## config.mk

```make
export PLATFORM = asap7
export DESIGN_NAME = clk_enable_gen
export DESIGN_NICKNAME = d
export VERILOG_FILES = /design/src/rtl/clk_enable_gen.sv
export SDC_FILE = /design/constraint.sdc
export NUM_CORES = 1
export LEC_CHECK = 0
export ABC_AREA = 1
export BUFFER_PORTS_ARGS = -buffer_cell BUFx4_ASAP7_75t_R
export CAP_MARGIN = 10
export CORE_ASPECT_RATIO = 0.7
export CORE_MARGIN = 0.75
export CORE_UTILIZATION = 53
export CORNER = TC
export DETAILED_ROUTE_END_ITERATION = 16
export PLACE_DENSITY = 0.83
export REMOVE_ABC_BUFFERS = 1
export SYNTH_ARGS = -nofsm -noshare
export SYNTH_HDL_FRONTEND = slang
export SYNTH_SLANG_ARGS = --single-unit
```

## constraint.sdc

```tcl
# times in ps, capacitances in fF
create_clock -name clk_96MHz -period 970 [get_ports clk_96MHz]
set_clock_uncertainty 10 [all_clocks]
set_input_delay 0 -clock clk_96MHz [delete_from_list [all_inputs] [get_ports clk_96MHz]]
set_output_delay 0 -clock clk_96MHz [all_outputs]
set_load 5 [all_outputs]
```

## src/rtl/clk_enable_gen.sv

```systemverilog
// clk_enable_gen: master-clock enable strobes for the game core.
// NUM_CH divider channels with a shadow-register reload handshake, and a
// non-overlapping phi_1/phi_2 generator with halt stretching and a cpu_en
// strobe. Nothing here creates a clock; everything is an enable on clk_96MHz.
module clk_enable_gen #(
    parameter int                        NUM_CH     = 4,
    parameter int                        DIV_W      = 12,
    parameter logic [NUM_CH*DIV_W-1:0]   DIV_INIT   = {NUM_CH{DIV_W'(8)}},
    parameter int                        PHI_PERIOD = 64,
    parameter int                        P1_LEN     = 32,
    parameter int                        GAP_LEN    = 1
) (
    input  logic                      clk_96MHz,
    input  logic                      reset_n,
    input  logic                      run,
    input  logic                      div_load,
    input  logic [NUM_CH*DIV_W-1:0]   div_value,
    output logic                      div_busy,
    output logic                      div_ack,
    output logic [NUM_CH-1:0]         ce,
    input  logic                      halt,
    output logic                      phi_1,
    output logic                      phi_2,
    output logic                      cpu_en,
    output logic                      halted
);

    localparam int PC_W = (PHI_PERIOD > 2) ? $clog2(PHI_PERIOD) : 1;

    // Phase-counter landmarks within one phi period.
    localparam logic [PC_W-1:0] PC_P1_LAST   = PC_W'(P1_LEN - 1);
    localparam logic [PC_W-1:0] PC_G12_LAST  = PC_W'(P1_LEN + GAP_LEN - 1);
    localparam logic [PC_W-1:0] PC_P2_LAST   = PC_W'(PHI_PERIOD - GAP_LEN - 1);
    localparam logic [PC_W-1:0] PC_G21_FIRST = PC_W'(PHI_PERIOD - GAP_LEN);
    localparam logic [PC_W-1:0] PC_LAST      = PC_W'(PHI_PERIOD - 1);

    // The phase sequence needs room for both gaps and a non-empty phi_2.
    if (!((P1_LEN + 2 * GAP_LEN) < PHI_PERIOD) || (GAP_LEN < 1) || (P1_LEN < 1)) begin : g_bad_phase_timing
        $error("clk_enable_gen: require P1_LEN + 2*GAP_LEN < PHI_PERIOD with P1_LEN, GAP_LEN >= 1");
    end

    // ------------------------------------------------------------------
    // Divider channels
    // ------------------------------------------------------------------
    logic [NUM_CH-1:0] wrap;
    logic [NUM_CH-1:0] pend;
    logic [NUM_CH-1:0] apply;
    logic              load_accept;
    logic              all_done;
    logic              busy_q;
    logic              ack_q;

    // A request is only taken while no reload is outstanding.
    assign load_accept = div_load && !busy_q;
    // The reload completes on the edge where the last pending channel applies.
    assign all_done    = busy_q && ((pend & ~apply) == '0);

    for (genvar gi = 0; gi < NUM_CH; gi++) begin : g_ch
        logic [DIV_W-1:0] cnt_q, cnt_d;
        logic [DIV_W-1:0] div_q, div_d;
        logic [DIV_W-1:0] shadow_q, shadow_d;
        logic             pend_q, pend_d;
        logic [DIV_W-1:0] eff;

        // A divisor of zero behaves as one: strobe on every run cycle.
        assign eff       = (div_q == '0) ? DIV_W'(1) : div_q;
        assign wrap[gi]  = run && (cnt_q == (eff - DIV_W'(1)));
        assign apply[gi] = wrap[gi] && pend_q;
        assign pend[gi]  = pend_q;
        assign ce[gi]    = reset_n && wrap[gi];

        // Count, wrap, and swap in the shadow divisor only at a period boundary.
        always_comb begin
            cnt_d    = cnt_q;
            div_d    = div_q;
            shadow_d = shadow_q;
            pend_d   = pend_q;
            if (run) begin
                cnt_d = wrap[gi] ? '0 : (cnt_q + DIV_W'(1));
            end
            if (apply[gi]) begin
                div_d  = shadow_q;
                pend_d = 1'b0;
            end
            if (load_accept) begin
                shadow_d = div_value[gi*DIV_W +: DIV_W];
                pend_d   = 1'b1;
            end
        end

        // Channel state registers.
        always_ff @(posedge clk_96MHz or negedge reset_n) begin
            if (!reset_n) begin
                cnt_q    <= '0;
                div_q    <= DIV_INIT[gi*DIV_W +: DIV_W];
                shadow_q <= '0;
                pend_q   <= 1'b0;
            end else begin
                cnt_q    <= cnt_d;
                div_q    <= div_d;
                shadow_q <= shadow_d;
                pend_q   <= pend_d;
            end
        end
    end

    // Reload handshake: busy from acceptance until every channel has applied.
    always_ff @(posedge clk_96MHz or negedge reset_n) begin
        if (!reset_n) begin
            busy_q <= 1'b0;
            ack_q  <= 1'b0;
        end else begin
            ack_q <= all_done;
            if (all_done) begin
                busy_q <= 1'b0;
            end else if (load_accept) begin
                busy_q <= 1'b1;
            end
        end
    end

    assign div_busy = busy_q;
    assign div_ack  = ack_q;

    // ------------------------------------------------------------------
    // Two-phase generator
    // ------------------------------------------------------------------
    typedef enum logic [2:0] {
        S_IDLE,
        S_P1,
        S_G12,
        S_P2,
        S_G21,
        S_HOLD
    } phi_state_t;

    phi_state_t      state_q, state_d;
    logic [PC_W-1:0] pc_q, pc_d;

    // Next state and phase count; nothing moves while run is low.
    always_comb begin
        state_d = state_q;
        pc_d    = pc_q;
        if (run) begin
            case (state_q)
                S_IDLE: begin
                    state_d = S_P1;
                    pc_d    = '0;
                end
                S_P1: begin
                    pc_d = pc_q + PC_W'(1);
                    if (pc_q == PC_P1_LAST) state_d = S_G12;
                end
                S_G12: begin
                    pc_d = pc_q + PC_W'(1);
                    if (pc_q == PC_G12_LAST) state_d = S_P2;
                end
                S_P2: begin
                    pc_d = pc_q + PC_W'(1);
                    if (pc_q == PC_P2_LAST) state_d = S_G21;
                end
                S_G21: begin
                    if (pc_q == PC_LAST) begin
                        pc_d    = '0;
                        state_d = halt ? S_HOLD : S_P1;
                    end else begin
                        pc_d = pc_q + PC_W'(1);
                    end
                end
                S_HOLD: begin
                    // The releasing HOLD cycle stands in for pc=0 of the new P1.
                    pc_d = '0;
                    if (!halt) begin
                        state_d = S_P1;
                        pc_d    = PC_W'(1);
                    end
                end
                default: begin
                    state_d = S_IDLE;
                    pc_d    = '0;
                end
            endcase
        end
    end

    // Phase state and counter registers.
    always_ff @(posedge clk_96MHz or negedge reset_n) begin
        if (!reset_n) begin
            state_q <= S_IDLE;
            pc_q    <= '0;
        end else begin
            state_q <= state_d;
            pc_q    <= pc_d;
        end
    end

    // Phase levels follow the state, so they freeze with it when run is low.
    assign phi_1  = (state_q == S_P1) || (state_q == S_HOLD);
    assign phi_2  = (state_q == S_P2);
    assign halted = (state_q == S_HOLD);
    assign cpu_en = reset_n && run && (state_q == S_G21) && (pc_q == PC_G21_FIRST);

endmodule
```

==> results.py, run 1 <==
metrics = {
    "power_and_ir_drop": {
        "power_mw": 0.841,
        "pwr_density_cell_nw_per_um2": 4440,
        "leakage_nw": 141,
        "worst_ir_drop_vdd_uv": 1400,
    },
    "routing": {
        "routed_wl_mm": 3.00,
        "routed-via-count": 11300,
        "route.detailed.drc": 0,
        "drt_iter0_markers": 258,
        "drt-wirelength-per-cell_um": 1.79,
        "drtAntennaViolNets": 0,
        "drtPass1Iterations": 4,
        "viasPerCell": 6.71,
    },
    "logic_synthesis": {
        "ys_ff_latch": 159,
        "synth_flop_cell": "DFFASRHQNx1",
        "synthDistinctLibCells": 40,
        "yosysTopAreaCell": "DFFASRHQNx1",
        "synth_top_area_frac": 0.391,
        "syn_area_per_cell_sq_um": 0.136,
        "synth_area_leaders": "DFFASRHQNx1, NAND2x1, NOR2x1, AND3x1, AO21x1",
        "synth_warnings": 1,
        "syn_inst": 1133,
        "seq_area_frac_synth": 0.391,
        "syn_area_sq_um": 154,
        "synth-async-reset-ratio": 1.00,
    },
    "critical_path": {
        "cp_max_fo": 25,
        "cp.required_ps": 960,
        "slowest_delay_ps": 97,
        "path_common_cell": "NOR2x1",
        "crit_type": "flip-flop to output pin",
        "crit_chain": "AND2x2, NAND2x1, NOR2x1, AOI21x1, NOR2x1, XOR2x2, NOR3x1, NAND3x2, NOR2x2, NAND2x2, NOR2x1, BUFx4",
        "endpoint_kind": "output pin",
        "critPathSlowestCell": "DFFASRHQNx1",
        "rrSetupSlack_ps": 411,
        "crit_path_start_kind": "flip-flop",
        "cp.arrival_ps": 553,
    },
    "timing": {
        "slew_viol_final": 131,
        "setup_viol": 0,
        "rsz0062_at_grt": "false",
        "hold_viol": 0,
        "maxSlewHeadroom": -0.460,
        "worstMarginPinSlew_ps": 467,
        "fmax_ghz": 1.78,
        "finalCritPeriodShare": 0.580,
        "finalCriticalPeriod_ps": 563,
        "fin_tns_setup_ps": 0,
    },
    "place": {
        "port_buffers": 62,
        "hpwl_mm": 1.90,
        "gp_congestion": 0.546,
    },
    "clock_tree": {
        "clock-root-buffer": "BUFx4",
        "clkTransAtPathRegs_ps": 19,
        "htree_levels": 4,
        "clock_path_buffers": 2,
        "cts.sinks": 159,
        "numCtsBuffers": 17,
        "clock_latency_ps": 91,
        "cts_tree": "built",
    },
    "global_routing": {
        "grt_usage": 0.110,
        "grt_pass1_vias": 10600,
        "grt_max_degree": 152,
        "grt-ovfl-total": 0,
        "grt_pass1_wl_mm": 4.97,
    },
    "cells_and_area": {
        "layout_commonest_cell": "BUFx2",
        "final_cell_mix": "BUFx2, DFFASRHQNx1, TIEHIx1",
        "nets": 1616,
        "multi_input_area_sq_um": 82.8,
        "seqCellArea_sq_um": 60.3,
        "syn_to_final_growth_pct": 22.8,
        "n_antenna_cell": 0,
        "drive_gt1_frac": 0.299,
        "n_fill_cell": 1342,
    },
    "floorplan": {
        "initial_core_util": 0.540,
        "dieHeight_um": 15.8,
        "die-area_sq_um": 345,
        "die_width_um": 21.9,
        "placementRows": 52,
        "ioPinCount": 63,
        "core-area_sq_um": 286,
    },
    "flow_run": {
        "cap_violations": 0,
    },
    "outcome": {
        "status": "complete, but fails checks",
        "violations": "max-slew violations",
    },
    "hold_path": {
        "min_path_type": "input port to flip-flop",
    },
}
==> worst paths after layout <==
path | from | endpoint | cells past startpoint
hold reg to reg | g_ch[1].div_q[2] | g_ch[1].div_q[2] | 1
hold / removal | div_load | div_busy | 6
max in group asynchronous | reset_n | g_ch[2].div_q[3] | 7
setup reg to reg | g_ch[3].div_q[8] | g_ch[3].pend_q | 10
min in group asynchronous | reset_n | g_ch[0].div_q[11] | 7
setup / recovery | g_ch[2].div_q[7] | ce[2] | 12
==> sequential cells by signal (all words and copies together), names as in the netlist <==
register,count
g_ch.cnt_q,48
div_ack,1
g_ch.shadow_q,48
pc_q,6
g_ch.div_q,48
state_q,3
div_busy,1
g_ch.pend_q,4
==> synth_stat cells (3+ instances only) <==
master	instances
AND2x2	25
OR4x1	8
BUFx6f	4
NOR2x1	105
AOI211x1	3
AOI21x1	40
NOR3x1	18
XOR2x2	40
BUFx2	29
OR3x1	30
AOI22x1	3
NAND2x2	11
BUFx4f	3
OA211x2	5
BUFx3	7
NAND3x1	44
XNOR2x2	20
NAND2x1	154
OAI21x1	37
INVx1	157
NOR2x2	5
NAND3x2	3
AND4x1	7
OA21x2	9
AO21x1	88
AND3x4	11
DFFASRHQNx1	159
AND3x1	90
==> layer usage <==
metal	share of wire	global-route usage	routed length (um)	up-vias
M7	0	0	0	-
M6	0	0	0	0
M5	0.019	0.0228	57	0
M4	0.099	0.0251	298	83
M3	0.52	0.234	1570	690
M2	0.36	0.255	1080	6166
M1	-	-	-	4340
==> repair_timing <==
| item | CTS | global route |
|---|---|---|
| hold buffers | 233 | 1 |
| gates resized for setup | 0 | 0 |
| hold endpoints to repair | 239 | 1 |
| setup buffers | 0 | 0 |
==> stage by stage <==
stage               cell area [sq um]  cells  setup slack, ps  hold WS (ps)  utilization
floorplan                         157   1246              478         -36.7            -
finish                            189   1680              407          4.82        0.663
CTS                               189   1679              404         0.442        0.663
global route                      189   1680              376          1.13        0.663
global placement                  167   1414              434         -3.91        0.584
detailed placement                167   1414              420         -3.81        0.584
==> worst max-delay path: cells and delay by family (launching register included) <==
kind | cells | cell delay [ps]
simple gates | 9 | 247
flops | 1 | 97
buf+inv | 1 | 38
compound gates | 1 | 37
xor+xnor | 1 | 37
==> logic make-up after synthesis <==
| kind of cell | after synthesis | share of synthesized area |
|---|---|---|
| buf+inv | 206 | 0.0724 |
| compound gates | 187 | 0.127 |
| other cells | 1 | 0.000283 |
| simple gates | 520 | 0.347 |
| xor+xnor | 60 | 0.0624 |
| flops | 159 | 0.391 |
==> final cells by class <==
cell class / count / area share
Timing Repair Buffer: 298 / 0.125
Multi-Input combinational cell: 767 / 0.437
Clock buffer: 24 / 0.0239
Sequential cell: 159 / 0.318
Tap cell: 104 / 0.0160
Inverter: 161 / 0.0377
Tie cell: 159 / 0.0367
Clock inverter: 8 / 0.00539
==> power by group <==
part | internal (mW) | switching [mW]
Clock | 0.100 | 0.0809
Sequential | 0.260 | 0.0643
Combinational | 0.177 | 0.158
Total | 0.537 | 0.303
Note: power is estimated with default switching activity, not from simulation.
==> run 2: changes to the inputs <==
--- a/config.mk
+++ b/config.mk
@@ -5,7 +5,7 @@
 export SDC_FILE = /design/constraint.sdc
 export NUM_CORES = 1
 export LEC_CHECK = 0
-export ABC_AREA = 1
+export ABC_AREA = 0
 export BUFFER_PORTS_ARGS = -buffer_cell BUFx4_ASAP7_75t_R
 export CAP_MARGIN = 10
 export CORE_ASPECT_RATIO = 0.7
==> constraint.sdc (replaced) <==
# times in ps, capacitances in fF
create_clock -name clk_96MHz -period 530 [get_ports clk_96MHz]
set_clock_uncertainty 10 [all_clocks]
set_input_delay 0 -clock clk_96MHz [delete_from_list [all_inputs] [get_ports clk_96MHz]]
set_output_delay 0 -clock clk_96MHz [all_outputs]
set_load 5 [all_outputs]
==> run 2 against run 1 <==
Compared with the run above: the run now ends clean; combinational power increased by 29%; largest cell class unchanged; highest routed layer unchanged; via count decreased by 9.7%; die area decreased by 12%.
==> results.py, run 2 <==
metrics = {
    "outcome": {
        "status": "completed",
    },
    "place": {
        "place_area_sq_um": 148,
        "port_buffers": 62,
        "gp_congestion": 0.564,
        "dpl_worst_slack_ps": 71.9,
        "hpwl_mm": 1.61,
        "dp_cells": 1177,
    },
    "global_routing": {
        "grt_max_degree": 69,
        "grt_usage": 0.112,
        "grt_pass1_wl_mm": 4.54,
        "grt_pass1_vias": 9514,
        "grt-ovfl-total": 0,
    },
    "critical_path": {
        "crit_chain": "AND4x1, OR4x1, XNOR2x2, OA211x2, AND4x1, AND5x2, BUFx3, AND2x2, BUFx4",
        "endpoint_kind": "output pin",
        "crit_type": "flip-flop to output pin",
        "path_common_cell": "AND4x1",
        "crit_path_start_kind": "flip-flop",
        "slowest_delay_ps": 80,
        "cp.required_ps": 520,
        "cp_max_fo": 27,
        "cp.arrival_ps": 507,
        "critPathSlowestCell": "DFFASRHQNx1",
    },
    "cells_and_area": {
        "nets": 1409,
        "seqCellArea_sq_um": 60.3,
        "fin_area_sq_um": 172,
        "layout_commonest_cell": "BUFx2",
        "n_antenna_cell": 0,
        "drive_gt1_frac": 0.395,
        "instances_no_fill": 1467,
        "reg_top3": "g_ch.cnt_q (48), g_ch.div_q (48), g_ch.shadow_q (48)",
        "syn_to_final_growth_pct": 27.9,
        "n_fill_cell": 1079,
        "multi_input_area_sq_um": 67.9,
        "final_cell_mix": "BUFx2, DFFASRHQNx1, TIEHIx1",
        "fin_util": 0.685,
    },
    "timing": {
        "fin_tns_setup_ps": 0,
        "slew_viol_final": 0,
        "hold_ws_ps": 0.00168,
        "hold_viol": 0,
        "fmax_ghz": 1.93,
        "worstMarginPinSlew_ps": 154,
        "finalCritPeriodShare": 0.975,
        "maxSlewHeadroom": 0.519,
        "finalCriticalPeriod_ps": 517,
        "setup_viol": 0,
        "setup_slack_ps": 13.1,
    },
    "power_and_ir_drop": {
        "intPower_mw": 0.827,
        "worst_ir_drop_vdd_uv": 3330,
        "leakage_nw": 128,
        "power_switching_mw": 0.442,
        "power_mw": 1.27,
        "pwr_density_cell_nw_per_um2": 7370,
        "p_seq_frac": 0.410,
        "p_sw_frac": 0.348,
        "pwr-share-clk": 0.249,
        "p_comb_frac": 0.341,
    },
    "logic_synthesis": {
        "synth-async-reset-ratio": 1.00,
        "synth_area_leaders": "DFFASRHQNx1, XNOR2x2, NOR2x1, AO21x1, AND3x1",
        "synth_top_area_frac": 0.448,
        "syn_inst": 899,
        "ys_ff_latch": 159,
        "syn_area_per_cell_sq_um": 0.150,
        "synth_warnings": 1,
        "synth_commonest_cells": "DFFASRHQNx1, NOR2x1, AO21x1",
        "synthDistinctLibCells": 40,
        "synth_flop_cell": "DFFASRHQNx1",
        "yosysTopAreaCell": "DFFASRHQNx1",
        "seq_area_frac_synth": 0.448,
        "synth_most_common_cell": "DFFASRHQNx1",
        "syn_area_sq_um": 135,
    },
    "routing": {
        "routed-via-count": 10200,
        "drtAntennaViolNets": 0,
        "drtPass1Iterations": 4,
        "route.detailed.drc": 0,
        "drt-wirelength-per-cell_um": 1.89,
        "viasPerCell": 6.94,
        "routed_wl_mm": 2.77,
        "drt_iter0_markers": 291,
        "wl_m2_um": 988,
        "m3WireLength_mm": 1.44,
        "route.m4.wl_um": 290,
    },
    "floorplan": {
        "dieHeight_um": 14.8,
        "core-area_sq_um": 251,
        "ioPinCount": 63,
        "die_width_um": 20.5,
        "placementRows": 49,
        "initial_core_util": 0.535,
        "die-area_sq_um": 305,
    },
    "clock_tree": {
        "clock_path_buffers": 2,
        "htree_levels": 4,
        "numCtsBuffers": 17,
        "clock_latency_ps": 88,
        "clock-root-buffer": "BUFx4",
        "cts_tree": "built",
        "cts.sinks": 159,
        "clkTransAtPathRegs_ps": 17,
    },
    "hold_path": {
        "min_path_type": "input port to async pin",
    },
    "flow_run": {
        "cap_violations": 0,
    },
}
## run 2: cell types whose count changed after synthesis, moves of 14 or more
| cell | change |
|---|---|
| INVx1 | -103 |
| NAND2x1 | -97 |
| NAND3x1 | -33 |
| OA21x2 | +33 |
| XNOR2x2 | +28 |
| NOR2x1 | -23 |
| XOR2x2 | -20 |
| AND3x1 | -18 |
| NOR3x1 | -15 |
| AO21x1 | -14 |
## run 2: area by class of cell
type | count | area share
clock buffers | 20 | 0.0224
clock inverters | 12 | 0.0106
inverters | 54 | 0.0137
multi-input cells | 637 | 0.395
flip-flops and latches | 159 | 0.350
well taps | 98 | 0.0166
tie cells | 159 | 0.0404
repair buffers | 328 | 0.152
## run 2: routing by layer
metal / vias up / GRT usage / share of wire
M3: 682 / 0.234 / 0.52
M2: 5601 / 0.266 / 0.36
M7: - / 0 / 0
M1: 3828 / - / -
M6: 0 / 0 / 0
M4: 72 / 0.0227 / 0.10
M5: 0 / 0.0224 / 0.017
## run 2: kinds of logic after synthesis
| logic type | synth area share |
|---|---|
| AO/OA/AOI/OAI | 0.178 |
| XOR/XNOR | 0.0849 |
| buffers and inverters | 0.0474 |
| flip-flops | 0.448 |
| other | 0.000325 |
| AND/OR/NAND/NOR | 0.241 |
## run 2: worst paths after layout
kind                                      from                  end  slack [ps]  depth (start not counted)
setup / recovery             g_ch[2].div_q[10]                ce[2]          13                          9
hold / removal                         reset_n     g_ch[1].cnt_q[0]       0.002                          5
setup reg to reg              g_ch[0].div_q[9]              div_ack          61                          9
hold reg to reg            g_ch[1].shadow_q[1]     g_ch[1].div_q[1]          45                          1
max in group asynchronous              reset_n     g_ch[1].div_q[3]         418                          6
min in group clk_96MHz           div_value[24]  g_ch[2].shadow_q[0]           5                          6
## run 2: power groups by stage
stage	sequential (mW)	clock (mW)	combinational (mW)
floorplan	0.509	0	0.339
finish	0.520	0.316	0.433
detailed placement	0.525	0	0.384
CTS	0.519	0.317	0.425
global route	0.527	0.329	0.452
global placement	0.524	0	0.376
## run 2: worst max-delay path: cells and delay by family, from the launching register on
family | cells | cell delay, ps
and+or+nand+nor | 5 | 195
xor gates and xnor gates | 1 | 33
buffers and inverters | 2 | 79
DFF | 1 | 80
AOI/OAI and AO/OA | 1 | 26
## run 2: repair_timing
action / CTS / global route
setup buffers: 0 / 0
endpoints found under the setup margin: 0 / 0
hold buffers: 243 / 15
hold endpoints to repair: 133 / 8
==> run 3: changes to the inputs <==
--- a/config.mk
+++ b/config.mk
@@ -10,10 +10,10 @@
 export CAP_MARGIN = 10
 export CORE_ASPECT_RATIO = 0.7
 export CORE_MARGIN = 0.75
-export CORE_UTILIZATION = 53
+export CORE_UTILIZATION = 58
 export CORNER = TC
 export DETAILED_ROUTE_END_ITERATION = 16
-export PLACE_DENSITY = 0.83
+export PLACE_DENSITY = 0.89
 export REMOVE_ABC_BUFFERS = 1
 export SYNTH_ARGS = -nofsm -noshare
 export SYNTH_HDL_FRONTEND = slang
==> run 3 against run 2 <==
Compared with the run above: core utilization grew 7.3 points; non-clock buffer count decreased by 2; via count is 2.4% higher; critical path depth stayed put; die area is 7.9% lower; global-route usage rose by 1.6 points; sequential share of layout area increased by 0.20 points; combinational power about the same; largest cell class unchanged.
==> results.py, run 3 (synthesis results as in run 2) <==
metrics = {
    "outcome": {
        "status": "completed",
    },
    "floorplan": {
        "core-area_sq_um": 226,
        "initial_core_util": 0.596,
        "placementRows": 46,
        "die-area_sq_um": 281,
        "dieHeight_um": 14.2,
        "die_width_um": 19.7,
        "ioPinCount": 63,
    },
    "clock_tree": {
        "cts.sinks": 159,
        "htree_levels": 4,
        "cts_tree": "built",
        "clock-root-buffer": "BUFx4",
        "cts_setup_buffers": 0,
        "clock_latency_ps": 86,
        "clkTransAtPathRegs_ps": 19,
        "numCtsBuffers": 17,
        "clock_path_buffers": 2,
    },
    "critical_path": {
        "cp.required_ps": 520,
        "crit_type": "flip-flop to output pin",
        "slowest_delay_ps": 82,
        "critPathSlowestCell": "DFFASRHQNx1",
        "endpoint_kind": "output pin",
        "path_buf_inv": 2,
        "cp_max_fo": 16,
        "path_common_cell": "XNOR2x1",
        "crit_family": "simple AND/OR/NAND/NOR gates",
        "cp.arrival_ps": 509,
        "crit_chain": "AND4x2, OR5x1, XNOR2x1, XNOR2x1, OR3x1, OR5x2, BUFx3, NOR2x1, BUFx4",
        "crit_path_start_kind": "flip-flop",
    },
    "power_and_ir_drop": {
        "power_mw": 1.26,
        "pwr_density_cell_nw_per_um2": 7380,
        "worst_ir_drop_vdd_uv": 2940,
        "leakage_nw": 128,
    },
    "global_routing": {
        "grt_pass1_vias": 9519,
        "grt_max_degree": 70,
        "grt_usage": 0.128,
        "grt-ovfl-total": 0,
        "grt_pass1_wl_mm": 4.61,
    },
    "timing": {
        "worstMarginPinSlew_ps": 226,
        "hold_viol": 0,
        "finalCritPeriodShare": 0.979,
        "finalCriticalPeriod_ps": 519,
        "setup_viol": 0,
        "slew_viol_final": 0,
        "setup_slack_ps": 11.2,
        "fmax_ghz": 1.93,
        "maxSlewHeadroom": 0.294,
    },
    "routing": {
        "drt_iter0_markers": 255,
        "wl_m2_um": 981,
        "m3WireLength_mm": 1.55,
        "routed.top_layer": "M7",
        "route.m4.wl_um": 321,
        "drtPass1Iterations": 4,
        "drt-wirelength-per-cell_um": 2.01,
        "drtAntennaViolNets": 0,
        "route.detailed.drc": 0,
        "routed_wl_mm": 2.92,
        "routed-via-count": 10400,
        "viasPerCell": 7.16,
    },
    "flow_run": {
        "cap_violations": 0,
    },
    "cells_and_area": {
        "n_fill_cell": 908,
        "n_antenna_cell": 0,
        "layout_commonest_cell": "BUFx2",
        "final_cell_mix": "BUFx2, DFFASRHQNx1, TIEHIx1",
        "syn_to_final_growth_pct": 27.1,
        "instances_no_fill": 1457,
        "fin_area_sq_um": 171,
        "drive_gt1_frac": 0.394,
        "nets": 1407,
        "reg_top3": "g_ch.cnt_q (48), g_ch.div_q (48), g_ch.shadow_q (48)",
    },
    "place": {
        "gp_congestion": 0.562,
        "dp_cells": 1173,
        "port_buffers": 62,
        "place_area_sq_um": 147,
        "hpwl_mm": 1.61,
        "dpl_worst_slack_ps": 79.2,
    },
    "hold_path": {
        "min_path_type": "input port to flip-flop",
    },
}
-- run 3: layout make-up --
type | count | area [sq um] | share of cell area
multi-input combinational | 637 | 67.9 | 0.397
clock buffer | 23 | 4.21 | 0.0246
tap | 92 | 2.68 | 0.0157
timing repair buffer | 326 | 25.9 | 0.151
inverter | 54 | 2.36 | 0.0138
sequential | 159 | 60.3 | 0.352
tie | 159 | 6.95 | 0.0406
clock inverter | 7 | 0.860 | 0.00503
-- run 3: metal layers --
metal | global-route usage | vias up
M7 | 0 | -
M6 | 0 | 2
M5 | 0.0233 | 2
M4 | 0.0269 | 80
M3 | 0.278 | 819
M2 | 0.294 | 5705
M1 | - | 3822
-- run 3: through the flow --
step                      hold WS (ps)  utilization  setup TNS, ps
after CTS                        -17.8        0.753              0
after global routing             0.776        0.757          -1.07
final                             2.55        0.757              0
after floorplan                  -36.7            -              0
after global placement            22.1        0.652              0
after detailed placement          22.4        0.652              0
-- run 3: final timing paths --
| kind | from | end | slack [ps] | depth (start not counted) |
|---|---|---|---|---|
| worst max-delay path | g_ch[0].div_q[9] | ce[0] | 11 | 9 |
| worst min-delay path | div_value[1] | g_ch[0].shadow_q[1] | 3 | 6 |
| worst max register to register | g_ch[2].div_q[10] | g_ch[2].div_q[1] | 70 | 8 |
| worst min register to register | g_ch[1].shadow_q[1] | g_ch[1].div_q[1] | 44 | 1 |
| max in group asynchronous | reset_n | g_ch[1].div_q[3] | 367 | 6 |
| min in group asynchronous | reset_n | g_ch[1].cnt_q[1] | 4 | 5 |
-- run 3: timing repair --
item / CTS / global route
pin swaps: 0 / 1
hold buffers: 242 / 12
endpoints found under the setup margin: 1 / 1
hold endpoints to repair: 130 / 8
-- run 3: where the power goes --
part	switching, mW	leakage [nW]	internal (mW)
sequential	0.116	29.1	0.406
combinational	0.174	91.6	0.259
clock	0.141	6.90	0.167
total	0.432	128	0.832
-- run 3: worst min-delay path, stage by stage --
cell    delay, ps
BUFx2          15
BUFx2          17
BUFx4          24
BUFx2          18
AO21x1         19
BUFx2          18
